==> config.mk <==
export PLATFORM = ihp-sg13g2
export DESIGN_NAME = program_loader
export DESIGN_NICKNAME = d
export VERILOG_FILES = /design/src/rtl/program_loader.sv
export SDC_FILE = /design/constraint.sdc
export NUM_CORES = 1
export LEC_CHECK = 0
export BUFFER_PORTS_ARGS = -buffer_cell sg13g2_buf_2
export CORE_MARGIN = 30
export CORE_UTILIZATION = 25
export CTS_BUF_LIST = sg13g2_buf_4
export DETAILED_ROUTE_END_ITERATION = 6
export GPL_TIMING_DRIVEN = 0
export PLACE_DENSITY = 0.51
export RECOVER_POWER = 100
export SLEW_MARGIN = 20
export SYNTH_ARGS = -nofsm -noshare
export SYNTH_HDL_FRONTEND = slang
export SYNTH_SLANG_ARGS = --single-unit
export TNS_END_PERCENT = 10
==> constraint.sdc <==
create_clock -name clk -period 2.95 [get_ports clk]
set_clock_uncertainty 0.05 [all_clocks]
set_input_delay 0.59 -clock clk [delete_from_list [all_inputs] [get_ports clk]]
set_output_delay 0.59 -clock clk [all_outputs]
set_load 0.02 [all_outputs]
==> src/rtl/program_loader.sv <==
// Boot loader: assembles 19-bit instructions from a host byte stream and writes
// them to instruction memory from address 0, holding the core until the load completes.
//
// state   | meaning
// --------+--------------------------------------------------------
// IDLE    | after reset, waiting for start; core held
// LEN_LO  | waiting for low byte of instruction count
// LEN_HI  | waiting for high nibble of instruction count
// B0      | waiting for instruction bits [7:0]
// B1      | waiting for instruction bits [15:8]
// B2      | waiting for instruction bits [18:16]
// WRITE   | one-cycle memory write of the assembled instruction
// DONE    | program loaded, core released
// ERROR   | malformed stream, core held
module program_loader #(
    parameter int INSTR_LEN = 19,
    parameter int ADDR_LEN  = 12,
    parameter int MEM_DEPTH = 4096
) (
    input  logic                 clk,
    input  logic                 rst,
    input  logic                 start,
    input  logic                 in_valid,
    input  logic [7:0]           in_data,
    output logic                 in_ready,
    output logic                 im_we,
    output logic [ADDR_LEN-1:0]  im_addr,
    output logic [INSTR_LEN-1:0] im_wdata,
    output logic                 cpu_hold,
    output logic                 busy,
    output logic                 done,
    output logic                 err,
    output logic [ADDR_LEN:0]    words_written
);

    localparam logic [3:0] S_IDLE   = 4'd0;
    localparam logic [3:0] S_LEN_LO = 4'd1;
    localparam logic [3:0] S_LEN_HI = 4'd2;
    localparam logic [3:0] S_B0     = 4'd3;
    localparam logic [3:0] S_B1     = 4'd4;
    localparam logic [3:0] S_B2     = 4'd5;
    localparam logic [3:0] S_WRITE  = 4'd6;
    localparam logic [3:0] S_DONE   = 4'd7;
    localparam logic [3:0] S_ERROR  = 4'd8;

    localparam logic [13:0] DEPTH_LIM = 14'(MEM_DEPTH);

    logic [3:0]          state;
    logic [3:0]          state_nxt;
    logic [7:0]          count_lo;
    logic [7:0]          byte0;
    logic [7:0]          byte1;
    logic [ADDR_LEN:0]   count;
    logic [ADDR_LEN:0]   ww_inc;
    logic [12:0]         hdr_raw;
    logic                hdr_bad;
    logic                accept;
    logic                can_start;

    assign accept    = in_valid && in_ready;
    assign hdr_raw   = {1'b0, in_data[3:0], count_lo};
    // Count is 13 bits wide so a full MEM_DEPTH program can be expressed and compared.
    assign hdr_bad   = (in_data[7:4] != 4'd0) || ({1'b0, hdr_raw} > DEPTH_LIM);
    assign ww_inc    = words_written + 1'b1;
    assign can_start = start && (state == S_IDLE || state == S_DONE || state == S_ERROR);

    always_comb begin
        state_nxt = state;
        case (state)
            S_IDLE:   if (start) state_nxt = S_LEN_LO;
            S_LEN_LO: if (accept) state_nxt = S_LEN_HI;
            S_LEN_HI: begin
                if (accept) begin
                    if (hdr_bad)
                        state_nxt = S_ERROR;
                    else if (hdr_raw == 13'd0)
                        state_nxt = S_DONE;
                    else
                        state_nxt = S_B0;
                end
            end
            S_B0:     if (accept) state_nxt = S_B1;
            S_B1:     if (accept) state_nxt = S_B2;
            S_B2: begin
                if (accept)
                    state_nxt = (in_data[7:3] != 5'd0) ? S_ERROR : S_WRITE;
            end
            S_WRITE:  state_nxt = (ww_inc == count) ? S_DONE : S_B0;
            S_DONE:   if (start) state_nxt = S_LEN_LO;
            S_ERROR:  if (start) state_nxt = S_LEN_LO;
            default:  state_nxt = S_IDLE;
        endcase
    end

    // Status outputs are registered copies of the next state so they change with it.
    always_ff @(posedge clk) begin
        if (!rst) begin
            state         <= S_IDLE;
            in_ready      <= 1'b0;
            im_we         <= 1'b0;
            im_addr       <= '0;
            im_wdata      <= '0;
            cpu_hold      <= 1'b1;
            busy          <= 1'b0;
            done          <= 1'b0;
            err           <= 1'b0;
            words_written <= '0;
            count_lo      <= '0;
            count         <= '0;
            byte0         <= '0;
            byte1         <= '0;
        end else begin
            state    <= state_nxt;
            in_ready <= state_nxt inside {S_LEN_LO, S_LEN_HI, S_B0, S_B1, S_B2};
            im_we    <= (state_nxt == S_WRITE);
            busy     <= state_nxt inside {S_LEN_LO, S_LEN_HI, S_B0, S_B1, S_B2, S_WRITE};
            done     <= (state_nxt == S_DONE);
            err      <= (state_nxt == S_ERROR);
            cpu_hold <= (state_nxt != S_DONE);

            if (can_start) begin
                words_written <= '0;
                im_addr       <= '0;
            end

            if (accept) begin
                case (state)
                    S_LEN_LO: count_lo <= in_data;
                    S_LEN_HI: count    <= (ADDR_LEN + 1)'(hdr_raw);
                    S_B0:     byte0    <= in_data;
                    S_B1:     byte1    <= in_data;
                    S_B2: begin
                        if (in_data[7:3] == 5'd0)
                            im_wdata <= INSTR_LEN'({in_data[2:0], byte1, byte0});
                    end
                    default: ;
                endcase
            end

            if (state == S_WRITE) begin
                im_addr       <= im_addr + 1'b1;
                words_written <= ww_inc;
            end
        end
    end

endmodule

Word level (Yosys, flattened, before mapping)
Index checks and enable logic that the tools add are counted.
{"block": "word_totals", "regBits": 90, "in_bits": 12, "output_inout_bits": 50, "word_cells": 69}
{"block": "classes", "addsub": 2, "n_lt_le_gt_ge": 1, "n_eq_ne": 18, "mux": 15, "reduce_logical": 19}
{"cell": "== test 4 x 3 -> 1 bit, second input constant", "n": 8}
{"cell": "two-way mux 4 bit", "n": 8}
{"cell": "one-hot mux 4 bit (7 select lines)", "n": 1}
{"cell": "two-way mux 13 bit", "n": 2}
{"cell": "two-way mux 12 bit", "n": 2}
{"cell": "== test 4 x 2 -> 1 bit, second input constant", "n": 4}
{"cell": "adder 13 x 1 -> 13 bit, second input constant", "n": 1}
{"cell": "== test 13 x 12 -> 1 bit", "n": 1}
{"cell": "greater-than comparator 12 x 13 -> 1 bit, second input constant", "n": 1}
{"cell": "zero test 13 bit", "n": 1}
{"cell": "adder 12 x 1 -> 12 bit, second input constant", "n": 1}
{"cell": "nonzero test 5 bit", "n": 2}
{"cell": "== test 4 x 1 -> 1 bit, second input constant", "n": 2}
{"cell": "== test 4 bit, second input constant", "n": 2}
{"cell": "AND reduction 2 bit", "n": 4}
{"cell": "two-way mux 3 bit", "n": 2}
{"cell": "nonzero test 6 bit", "n": 1}
{"cell": "zero test 5 bit", "n": 1}
{"cell": "zero test 4 bit", "n": 1}
{"cell": "!= test 4 x 3 -> 1 bit, second input constant", "n": 1}
{"cell": "nonzero test 4 bit", "n": 1}
{"cell": "logical OR 1 bit", "n": 3}
{"cell": "AND reduction 3 bit", "n": 1}
{"cell": "OR reduction 3 bit", "n": 1}
{"cell": "2 further kinds", "n": 3}

Depth between registers and ports, before layout
Gate-level depths: netlist (run 1).
{"block": "logic_depth", "ltp_word": 7, "depth_mapped": 8}

Worst setup path before layout (run 1)
Ideal clock, no wire load.
{"block": "synth_path", "kind": "input to register", "from": "input in_data[7]", "to": "register im_wdata[2]", "setup_ns": 0.126, "t_arrival_ns": 1.487, "required_ns": 2.774, "setup_slack_ns": 1.287, "stages": 6, "n_path_buf": 2, "cell_sequence": "or4_1 > nor4_1 > buf_2 > buf_1 > nand2_1 > a21oi_1"}
{"block": "synth_between", "elab_chain_cells": 2}
{"element": "start, declared", "line_no": "24", "text": "input logic [7:0] in_data,"}
{"element": "zero test 5 bit", "line_no": "133", "text": "if (in_data[7:3] == 5'd0)"}
{"element": "AND reduction 3 bit (no line)"}
{"element": "end signal, assigned", "line_no": "134", "text": "im_wdata <= INSTR_LEN'({in_data[2:0], byte1, byte0});"}
{"element": "end, declared", "line_no": "28", "text": "output logic [INSTR_LEN-1:0] im_wdata,"}
Every way passes these cells.
A chain may end at the register's enable or synchronous reset.

Worst setup path after layout (run 1)
{"block": "layout_path", "from": "register words_written[1]", "to": "register done"}
{"block": "layout_between", "elab_chain_cells": 5}
{"element": "start, declared", "line_no": "33", "text": "output logic [ADDR_LEN:0] words_written"}
{"element": "start signal, assigned", "line_no": "142", "text": "words_written <= ww_inc;"}
{"element": "adder 13 x 1 -> 13 bit", "line_no": "64", "text": "assign ww_inc = words_written + 1'b1;"}
{"element": "== test 13 x 12 -> 1 bit", "line_no": "88", "text": "S_WRITE: state_nxt = (ww_inc == count) ? S_DONE : S_B0;"}
{"element": "two-way mux 3 bit", "line_no": "88"}
{"element": "one-hot mux 4 bit (7 select lines)", "line_no": "69", "text": "case (state)"}
{"element": "== test 4 x 3 -> 1 bit", "line_no": "117", "text": "done <= (state_nxt == S_DONE);"}
{"element": "end signal, assigned", "line_no": "117"}
{"element": "end, declared", "line_no": "31", "text": "output logic done,"}
Every way passes these cells.

==> results of run 1 <==
[flip-flops by register name (all words and copies together), names as in the netlist, 3 cells and up]
register	cells
byte1	8
im_wdata	19
count	12
state	3
byte0	8
count_lo	8
words_written	13
im_addr	12
[report_power, final]
part | internal (uW) | switching [uW] | total [uW]
Sequential | 1630 | 3.67 | 1640
Clock | 218 | 287 | 507
Combinational | 29.7 | 69.9 | 99.6
[synth_stat cells (all sizes together), types with 3 or more instances]
library cell  number
a21o               6
a21oi             48
a221oi             7
a22oi             11
and2              47
and3               6
and4               5
buf               43
dfrbpq            89
inv               15
mux2              37
nand2             55
nand2b             6
nand3             12
nand3b             8
nand4             10
nor2              37
nor2b             10
nor3              13
nor4               8
o21ai             30
or2                5
or4                3
xnor2              9
[routing by layer]
layer,vias up,wire (um)
Metal5,-,6
Metal1,2177,-
Metal3,45,10100
Metal4,2,250
Metal2,1790,9500
[cell families after synthesis]
kind of cell,count (synthesis)
AOI/OAI and AO/OA,102
xor gates and xnor gates,11
buffers and inverters,58
DFF,89
muxes,37
other,1
and+or+nand+nor,227
[final timing paths]
kind	cells past startpoint	startpoint	end
worst max register to register	10	words_written[1]$_SDFFE_PN0P_	done$_SDFF_PN0_
worst min register to register	2	im_wdata[5]$_SDFFE_PN0P_	im_wdata[5]$_SDFFE_PN0P_
worst max-delay path	10	words_written[1]$_SDFFE_PN0P_	done$_SDFF_PN0_
worst min-delay path	2	im_wdata[5]$_SDFFE_PN0P_	im_wdata[5]$_SDFFE_PN0P_
[cells in the final DEF (no fill, tap or decap), types with 3 or more instances in the layout]
master / netlist / final
a21o_1: 6 / 6
a21oi_1: 48 / 48
a221oi_1: 7 / 7
a22oi_1: 11 / 11
and2_1: 47 / 47
and3_1: 6 / 6
and4_1: 4 / 4
buf_1: 33 / 112
buf_2: 4 / 10
buf_4: 1 / 18
buf_8: 3 / 3
dfrbpq_1: 89 / 89
inv_1: 15 / 22
mux2_1: 37 / 37
nand2_1: 55 / 55
nand2b_1: 6 / 6
nand3_1: 12 / 12
nand3b_1: 8 / 8
nand4_1: 10 / 10
nor2_1: 37 / 37
nor2b_1: 10 / 10
nor3_1: 13 / 13
nor4_1: 6 / 7
o21ai_1: 30 / 30
or2_1: 5 / 5
or4_1: 3 / 3
tiehi: 1 / 89
xnor2_1: 9 / 9
[per-stage QoR]
step	util	worst slack, ns	instances
after detailed placement	0.293	0.632	698
after floorplan	-	1.29	613
after global routing	0.298	0.368	722
final	0.298	0.635	722
after CTS	0.301	0.849	722
after global placement	0.287	0.767	672
[layout make-up]
cell class / count / area (sq um)
Timing Repair Buffer: 85 / 633
Buffer: 43 / 446
Tie cell: 89 / 646
Clock buffer: 17 / 247
Clock inverter: 7 / 38.1
Fill cell: 2365 / 24300
Inverter: 15 / 81.6
Multi-Input combinational cell: 377 / 3880
Sequential cell: 89 / 4360
[worst reg2reg max path: stages, from the launching register on]
cell      delay (ns)
dfrbpq_1        0.23
buf_16          0.10
buf_1           0.17
nand4_1         0.15
buf_4           0.11
buf_1           0.14
nor4_1          0.51
nand4_1         0.20
nand3_1         0.12
nand4_1         0.20
a221oi_1        0.19
==> impl_metrics.tcl, run 1 <==
set metrics [dict create \
    gr-usage-metal4 0 \
    worst-setup-path-type "reg2reg" \
    status "finished with violations" \
    peakVddDrop_mv 5.84 \
    grtUsagemetal3 0.0811 \
    grt.busiest_layer "Metal2" \
    dieWidth_um 247 \
    dr.pass1.iters 4 \
    critPathLaunchType "register" \
    antenna_cells 0 \
    yosysTopAreaCellShare 0.496 \
    hold_slack_ns 0.248 \
    fin_nets 729 \
    cts_hold_buf 0 \
    slew_viol_final 0 \
    final-setup-viol-count 0 \
    muxShareOfSynthArea 0.0764 \
    r2r_slack_ns 0.63 \
    postCtsSetupBuffers 0 \
    path_buf_inv 4 \
    drtIter0Drc 147 \
    cts_tree "done" \
    fanout_violations 1 \
    clock_sinks 89 \
    grt.total_usage 0.0438 \
    p_leak_uw 1.55 \
    grt_pass1_vias 4317 \
    cts_resized 0 \
    ys_ff_latch 89 \
    clk_latency_ns 0.30 \
    coreArea_sq_um 34700 \
    die-area_sq_um 61200 \
    violations "fanout limit" \
    rows 49 \
    fin_crit_sh 0.785 \
    portBuffers 59 \
    required_ns 3.05 \
    final_area_sq_um 10300 \
    htree_levels 4 \
    crit_family "simple AND/OR/NAND/NOR gates" \
    synth.distinct_cells 33 \
    cpMaxStageDelayCell "nor4_1" \
    gp_congestion 0.516 \
    synthFlopType "dfrbpq_1" \
    synth.top_cells.by_area "dfrbpq_1 50%, mux2_1 7.6%, a21oi_1 5.0%" \
    nWellTaps 0 \
    clk_path_buf_depth 2 \
    io_pins 62 \
    end_kind "register" \
    synth_area_per_cell_sq_um 16.7 \
    overflow 0 \
    die_h_um 247 \
    cpMostUsedCell "nand4_1" \
    crit_chain "buf_16 > buf_1 > nand4_1 > buf_4 > buf_1 > nor4_1 > nand4_1 > nand3_1 > nand4_1 > a221oi_1" \
    cts_inserted_buffers 17 \
    root_buffer "buf_4" \
    synth-xor-area-share 0.0182 \
    slew_headroom 0.774 \
    critical_path.max_stage_delay_ns 0.51 \
    dp_hpwl_um 15600 \
    hold_path_class "reg2reg" \
    grt_pass1_wl_um 30200 \
    synth-seq-area-share 0.496 \
    synth_area_sq_um 8790 \
    start_util 0.253 \
    power.density_nw_per_um2 217 \
    syn2layout_area_growth_pct 17.5 \
    synth_top_area_cell "dfrbpq_1" \
    drv_cap 0 \
    metal2_usage 0.0951 \
    placed_area_sq_um 10100 \
    drive_above_1_share 0.0485 \
    grt_start_max_net_pins 17 \
    tightest_slew_ns 0.567 \
    period_needed_ns 2.32 \
    p_total_uw 2240 \
    path_clk_slew_ns 0.05 \
    timing_hold_violations_final 0 \
    via_count 4014 \
    rsz0062_at_grt "false" \
    clock.fmax_ghz 0.432 \
    worstPathArrival_ns 2.42 \
    critPathMaxFanout 8 \
    wl_um 19800 \
    ant_nets 0 \
    synth_compound_area_frac 0.114 \
    fin_tns_setup_ns 0 \
    synth_comb_area_leader "simple AND/OR/NAND/NOR gates" \
    wl_per_cell_um 27.5 \
    antenna_found_initial 0 \
    yosys_warnings 1 \
    postSynthCellCount 525 \
    drc 0 \
    yosys.area_share.simple 0.233 \
    viasPerCell 5.56 \
]
Note: power is estimated with default switching activity, not from simulation.
==> run 2, diff against run 1 <==
==> constraint.sdc (replaced) <==
create_clock -name clk -period 2.4 [get_ports clk]
set_clock_uncertainty 0.05 [all_clocks]
set_input_delay 0.48 -clock clk [delete_from_list [all_inputs] [get_ports clk]]
set_output_delay 0.48 -clock clk [all_outputs]
set_load 0.02 [all_outputs]
==> run 2 against run 1 <==
  * Register-to-register slack worse by 0.31 ns
  * Cell count unchanged
  * Die area unchanged
  * Worst setup slack worse by 0.31 ns
  * Utilization about the same
  * Sequential share of layout area about the same
  * Clock power up 23%
  * Hold slack about the same
  * First-iteration DRC count up 15%
  * Critical endpoint unchanged
  * Critical path depth unchanged
  * The run still ends with fanout limit unresolved
  * Largest power group unchanged
==> impl_metrics.tcl, run 2 (synthesis gave the netlist of run 1 again) <==
set metrics [dict create \
    top_register "im_wdata" \
    drtIter0Drc 169 \
    power.density_nw_per_um2 266 \
    critical_path.max_stage_delay_ns 0.31 \
    layout_common_cells "112 x buf_1, 89 x dfrbpq_1, 89 x tiehi" \
    root_buffer "buf_4" \
    layout_top_registers "im_wdata x19, words_written x13" \
    drv_cap 0 \
    tightest_slew_ns 0.367 \
    postCtsSetupBuffers 0 \
    wl_metal3_um 10100 \
    final_core_util 0.298 \
    violations "fanout limit" \
    wl_per_cell_um 27.4 \
    syn2layout_area_growth_pct 17.7 \
    stdcell_count 722 \
    final_area_sq_um 10300 \
    fanout_violations 1 \
    grt.total_usage 0.0438 \
    fin_crit_sh 0.866 \
    path_clk_slew_ns 0.05 \
    required_ns 2.50 \
    dieWidth_um 247 \
    die_h_um 247 \
    rsz0062_at_grt "false" \
    nWellTaps 0 \
    coreArea_sq_um 34700 \
    start_util 0.253 \
    largest_reg_flops 19 \
    grt_start_max_net_pins 17 \
    crit_chain "buf_16 > buf_1 > nand4_1 > buf_4 > buf_1 > nor4_2 > nand4_1 > nand3_1 > nand4_1 > a221oi_1" \
    end_kind "register" \
    htree_levels 4 \
    via_count 4016 \
    die-area_sq_um 61200 \
    dp_cells 698 \
    antenna_cells 0 \
    period_needed_ns 2.08 \
    placed_area_sq_um 10100 \
    n_fill_cell 2364 \
    dr.pass1.iters 4 \
    fin_tns_setup_ns 0 \
    cts_tree "done" \
    slew_viol_final 0 \
    clock.fmax_ghz 0.481 \
    viasPerCell 5.56 \
    hold_path_class "reg2reg" \
    worst-setup-path-type "reg2reg" \
    grt_pass1_wl_um 30200 \
    cpMaxStageDelayCell "nor4_2" \
    dp_hpwl_um 15600 \
    rows 49 \
    status "finished with violations" \
    critPathMaxFanout 8 \
    peakVddDrop_mv 7.20 \
    clock_sinks 89 \
    portBuffers 59 \
    grt_pass1_vias 4317 \
    wl_um 19800 \
    clk_path_buf_depth 2 \
    timing_hold_violations_final 0 \
    overflow 0 \
    ant_nets 0 \
    cts_hold_buf 0 \
    wl_metal2_um 9460 \
    final-setup-viol-count 0 \
    gp_congestion 0.516 \
    clk_latency_ns 0.30 \
    critPathLaunchType "register" \
    wl_metal4_um 275 \
    layout_commonest_cell "buf_1" \
    antenna_found_initial 0 \
    slew_headroom 0.854 \
    cts_resized 0 \
    cpMostUsedCell "nand4_1" \
    worstPathArrival_ns 2.18 \
    p_leak_uw 1.55 \
    io_pins 62 \
    drc 0 \
    fin_nets 729 \
    drive_above_1_share 0.0499 \
    cts_inserted_buffers 17 \
]
## run 2: cell count changes in the layout (fill, tap and decap cells not counted)
cell / before / now
nor4_1: 7 / 6
nor4_2: 1 / 2
## run 2: critical path: cells and delay by family, from the launching register on
kind / cells / cell delay (ns)
buffers and inverters: 4 / 0.52
AOI/OAI and AO/OA: 1 / 0.19
DFF: 1 / 0.25
and+or+nand+nor: 5 / 0.92
## run 2: layout make-up
| cell class | instances | area [sq um] | area share |
|---|---|---|---|
| multi-input combinational | 377 | 3890 | 0.376 |
| tie | 89 | 646 | 0.0625 |
| clock buffer | 17 | 247 | 0.0239 |
| sequential | 89 | 4360 | 0.422 |
| buffer | 43 | 446 | 0.0432 |
| inverter | 15 | 81.6 | 0.00790 |
| timing repair buffer | 85 | 633 | 0.0612 |
| clock inverter | 7 | 38.1 | 0.00369 |
## run 2: report_power, final
group          switching, uW  internal [uW]
clock                    353            268
sequential              4.52           2010
combinational           85.8           36.5
total                    444           2310
## run 2: metrics by stage
step                setup slack [ns]  hold WS (ns)  power [uW]
floorplan                      0.847         0.223        2110
global placement               0.327         0.239        2160
detailed placement             0.192         0.241        2160
CTS                            0.299         0.256        2780
global route                  0.0608         0.272        2860
finish                         0.323         0.248        2750
## run 2: worst paths after layout
path         cells past startpoint  slack (ns)                     startpoint                       end
max reg2reg                     10        0.32  words_written[0]$_SDFFE_PN0P_           done$_SDFF_PN0_
min                              2        0.25       im_wdata[5]$_SDFFE_PN0P_  im_wdata[5]$_SDFFE_PN0P_
max                             10        0.32  words_written[0]$_SDFFE_PN0P_           done$_SDFF_PN0_
min reg2reg                      2        0.25       im_wdata[5]$_SDFFE_PN0P_  im_wdata[5]$_SDFFE_PN0P_
## run 2: routing by layer
metal | vias up | global-route usage | share of wire
Metal4 | 0 | 0 | 0.014
Metal1 | 2177 | - | -
Metal3 | 42 | 0.0811 | 0.51
Metal2 | 1797 | 0.0951 | 0.48
Metal5 | - | 0 | 0
==> run 3, diff against run 2 <==
--- a/config.mk
+++ b/config.mk
@@ -5,13 +5,16 @@
 export SDC_FILE = /design/constraint.sdc
 export NUM_CORES = 1
 export LEC_CHECK = 0
+export ABC_AREA = 1
 export BUFFER_PORTS_ARGS = -buffer_cell sg13g2_buf_2
+export CELL_PAD_IN_SITES_DETAIL_PLACEMENT = 2
+export CELL_PAD_IN_SITES_GLOBAL_PLACEMENT = 2
 export CORE_MARGIN = 30
 export CORE_UTILIZATION = 25
 export CTS_BUF_LIST = sg13g2_buf_4
 export DETAILED_ROUTE_END_ITERATION = 6
 export GPL_TIMING_DRIVEN = 0
-export PLACE_DENSITY = 0.51
+export PLACE_DENSITY = 0.68
 export RECOVER_POWER = 100
 export SLEW_MARGIN = 20
 export SYNTH_ARGS = -nofsm -noshare
==> run 3 against run 2 <==
  * Synthesized cell count shrank 2.5%
  * Count of clock-buffer cells in the layout did not move
  * Worst setup slack got worse by 0.014 ns
  * Hold slack worse by 0.0036 ns
  * Die area is 7.5% lower
  * Area after synthesis fell by 9.8%
  * Global-route usage is 0.30 points higher
  * Sequential share of layout area up 4.0 points
  * Largest power group unchanged
  * Via count down 6.4%
  * Sequential power about the same
  * Non-clock buffer count is 22 lower
  * The run still ends with fanout limit unresolved
  * Cell count down 2.4%
==> impl_metrics.tcl, run 3 <==
set metrics [dict create \
    period_needed_ns 2.09 \
    top_register "im_wdata" \
    drtIter0Drc 75 \
    synth_most_common_cell "dfrbpq_1" \
    clk_path_buf_depth 2 \
    layout_top_registers "im_wdata x19, words_written x13" \
    final_core_util 0.299 \
    path_clk_slew_ns 0.05 \
    hold_path_class "reg2reg" \
    fanout_violations 1 \
    p_leak_uw 1.38 \
    antenna_found_initial 0 \
    cts_hold_buf 0 \
    violations "fanout limit" \
    yosys_warnings 1 \
    io_pins 62 \
    rows 47 \
    dieWidth_um 238 \
    drv_cap 0 \
    overflow 0 \
    layout_commonest_cell "buf_1" \
    final-setup-viol-count 0 \
    die-area_sq_um 56600 \
    start_util 0.251 \
    synth-seq-area-share 0.550 \
    critPathLaunchType "register" \
    cts_resized 0 \
    critical_path.max_stage_delay_ns 0.27 \
    fin_crit_sh 0.871 \
    status "finished with violations" \
    grt_pass1_wl_um 30000 \
    cpMaxStageDelayCell "nand4_1" \
    nWellTaps 0 \
    synth_area_sq_um 7920 \
    syn2layout_area_growth_pct 19.1 \
    required_ns 2.53 \
    cpMostUsedCell "nand2_1" \
    critPathMaxFanout 7 \
    fin_tns_setup_ns 0 \
    slew_viol_final 0 \
    worst-setup-path-type "reg2reg" \
    peakVddDrop_mv 6.38 \
    hold_slack_ns 0.245 \
    dp_hpwl_um 16000 \
    rsz0062_at_grt "false" \
    placed_area_sq_um 9260 \
    htree_levels 4 \
    synth_area_per_cell_sq_um 15.5 \
    wl_um 19500 \
    portBuffers 60 \
    root_buffer "buf_4" \
    cts_tree "done" \
    crit_family "simple AND/OR/NAND/NOR gates" \
    largest_reg_flops 19 \
    wl_per_cell_um 27.6 \
    coreArea_sq_um 31600 \
    synth.distinct_cells 27 \
    cts_inserted_buffers 17 \
    ant_nets 0 \
    crit_chain "buf_16 > nand3_1 > buf_1 > nor3_2 > nand4_1 > nor3_2 > nand3_1 > nand2_1 > nand2_1 > nand2_1 > nor2b_2 > nand2_2 > nand2_2 > nand2_2 > nand3_1 > nand2_1" \
    grt_start_max_net_pins 17 \
    drive_above_1_share 0.0553 \
    die_h_um 238 \
    clock_sinks 89 \
    synth_top_area_cell "dfrbpq_1" \
    timing_hold_violations_final 0 \
    tightest_slew_ns 0.420 \
    wl_metal3_um 8510 \
    p_total_uw 2750 \
    synthFlopType "dfrbpq_1" \
    synth.top_cells.by_area "dfrbpq_1 55%, a21oi_1 8.4%, o21ai_1 7.2%" \
    drc 0 \
    path_buf_inv 2 \
    final_area_sq_um 9430 \
    postCtsSetupBuffers 0 \
    fin_nets 712 \
    viasPerCell 5.33 \
    via_count 3757 \
    dr.pass1.iters 4 \
    synthTopCellsByCount "89 x dfrbpq_1, 83 x inv_1, 73 x a21oi_1" \
    slew_headroom 0.833 \
    yosysTopAreaCellShare 0.550 \
    end_kind "register" \
    layout_common_cells "95 x buf_1, 90 x inv_1, 89 x dfrbpq_1, 89 x tiehi, 73 x a21oi_1" \
    power.density_nw_per_um2 292 \
    clock.fmax_ghz 0.478 \
    wl_metal4_um 155 \
    worstPathArrival_ns 2.22 \
    ys_ff_latch 89 \
    antenna_cells 0 \
    wl_metal2_um 10800 \
    clk_latency_ns 0.31 \
    postSynthCellCount 512 \
    gp_congestion 0.503 \
    grt_pass1_vias 4212 \
    grt.total_usage 0.0467 \
]
==> run 3: area by class of cell <==
type | count | area [sq um]
fill | 2313 | 22100
sequential | 89 | 4360
multi-input combinational | 314 | 2850
tie | 89 | 646
timing repair buffer | 81 | 604
inverter | 83 | 452
clock buffer | 17 | 247
buffer | 25 | 236
clock inverter | 7 | 38.1
==> run 3: path summary, 6_finish.rpt <==
kind                                      start                  endpoint  slack (ns)  depth (start not counted)
hold reg to reg        im_wdata[8]$_SDFFE_PN0P_  im_wdata[8]$_SDFFE_PN0P_        0.24                          2
setup / recovery  words_written[0]$_SDFFE_PN0P_           busy$_SDFF_PN0_        0.31                         16
hold / removal         im_wdata[8]$_SDFFE_PN0P_  im_wdata[8]$_SDFFE_PN0P_        0.24                          2
setup reg to reg  words_written[0]$_SDFFE_PN0P_           busy$_SDFF_PN0_        0.31                         16
==> run 3: per-stage QoR <==
stage | std cells | setup WS, ns
floorplan | 600 | 0.666
global placement | 660 | 0.235
detailed placement | 681 | 0.0744
CTS | 705 | 0.348
global route | 705 | 0.0909
finish | 705 | 0.309
==> run 3: worst reg2reg max path, stage delays in order, from the launching register on <==
cell and delay [ns]:
dfrbpq_1 0.23, buf_16 0.10, nand3_1 0.07, buf_1 0.16, nor3_2 0.14, nand4_1 0.27
nor3_2 0.25, nand3_1 0.16, nand2_1 0.08, nand2_1 0.07, nand2_1 0.06, nor2b_2 0.03
nand2_2 0.05, nand2_2 0.06, nand2_2 0.05, nand3_1 0.11, nand2_1 0.05
==> run 3: metal layers <==
| layer | global-route usage | part of all wire |
|---|---|---|
| Metal2 | 0.116 | 0.55 |
| Metal4 | 0 | 0.0080 |
| Metal3 | 0.0753 | 0.44 |
| Metal5 | 0 | 0 |
==> run 3: kinds of logic after synthesis <==
logic type | share of synthesized area
and+or+nand+nor | 0.161
AOI/OAI and AO/OA | 0.174
buffers and inverters | 0.0877
DFF | 0.550
xor gates and xnor gates | 0.0257
other | 0.000916
==> run 3: power breakdown <==
part           total, uW  internal, uW  switching, uW
Combinational        114          29.9           84.0
Clock                619           268            350
Sequential          2020          2010           5.84
Total               2750          2310            440
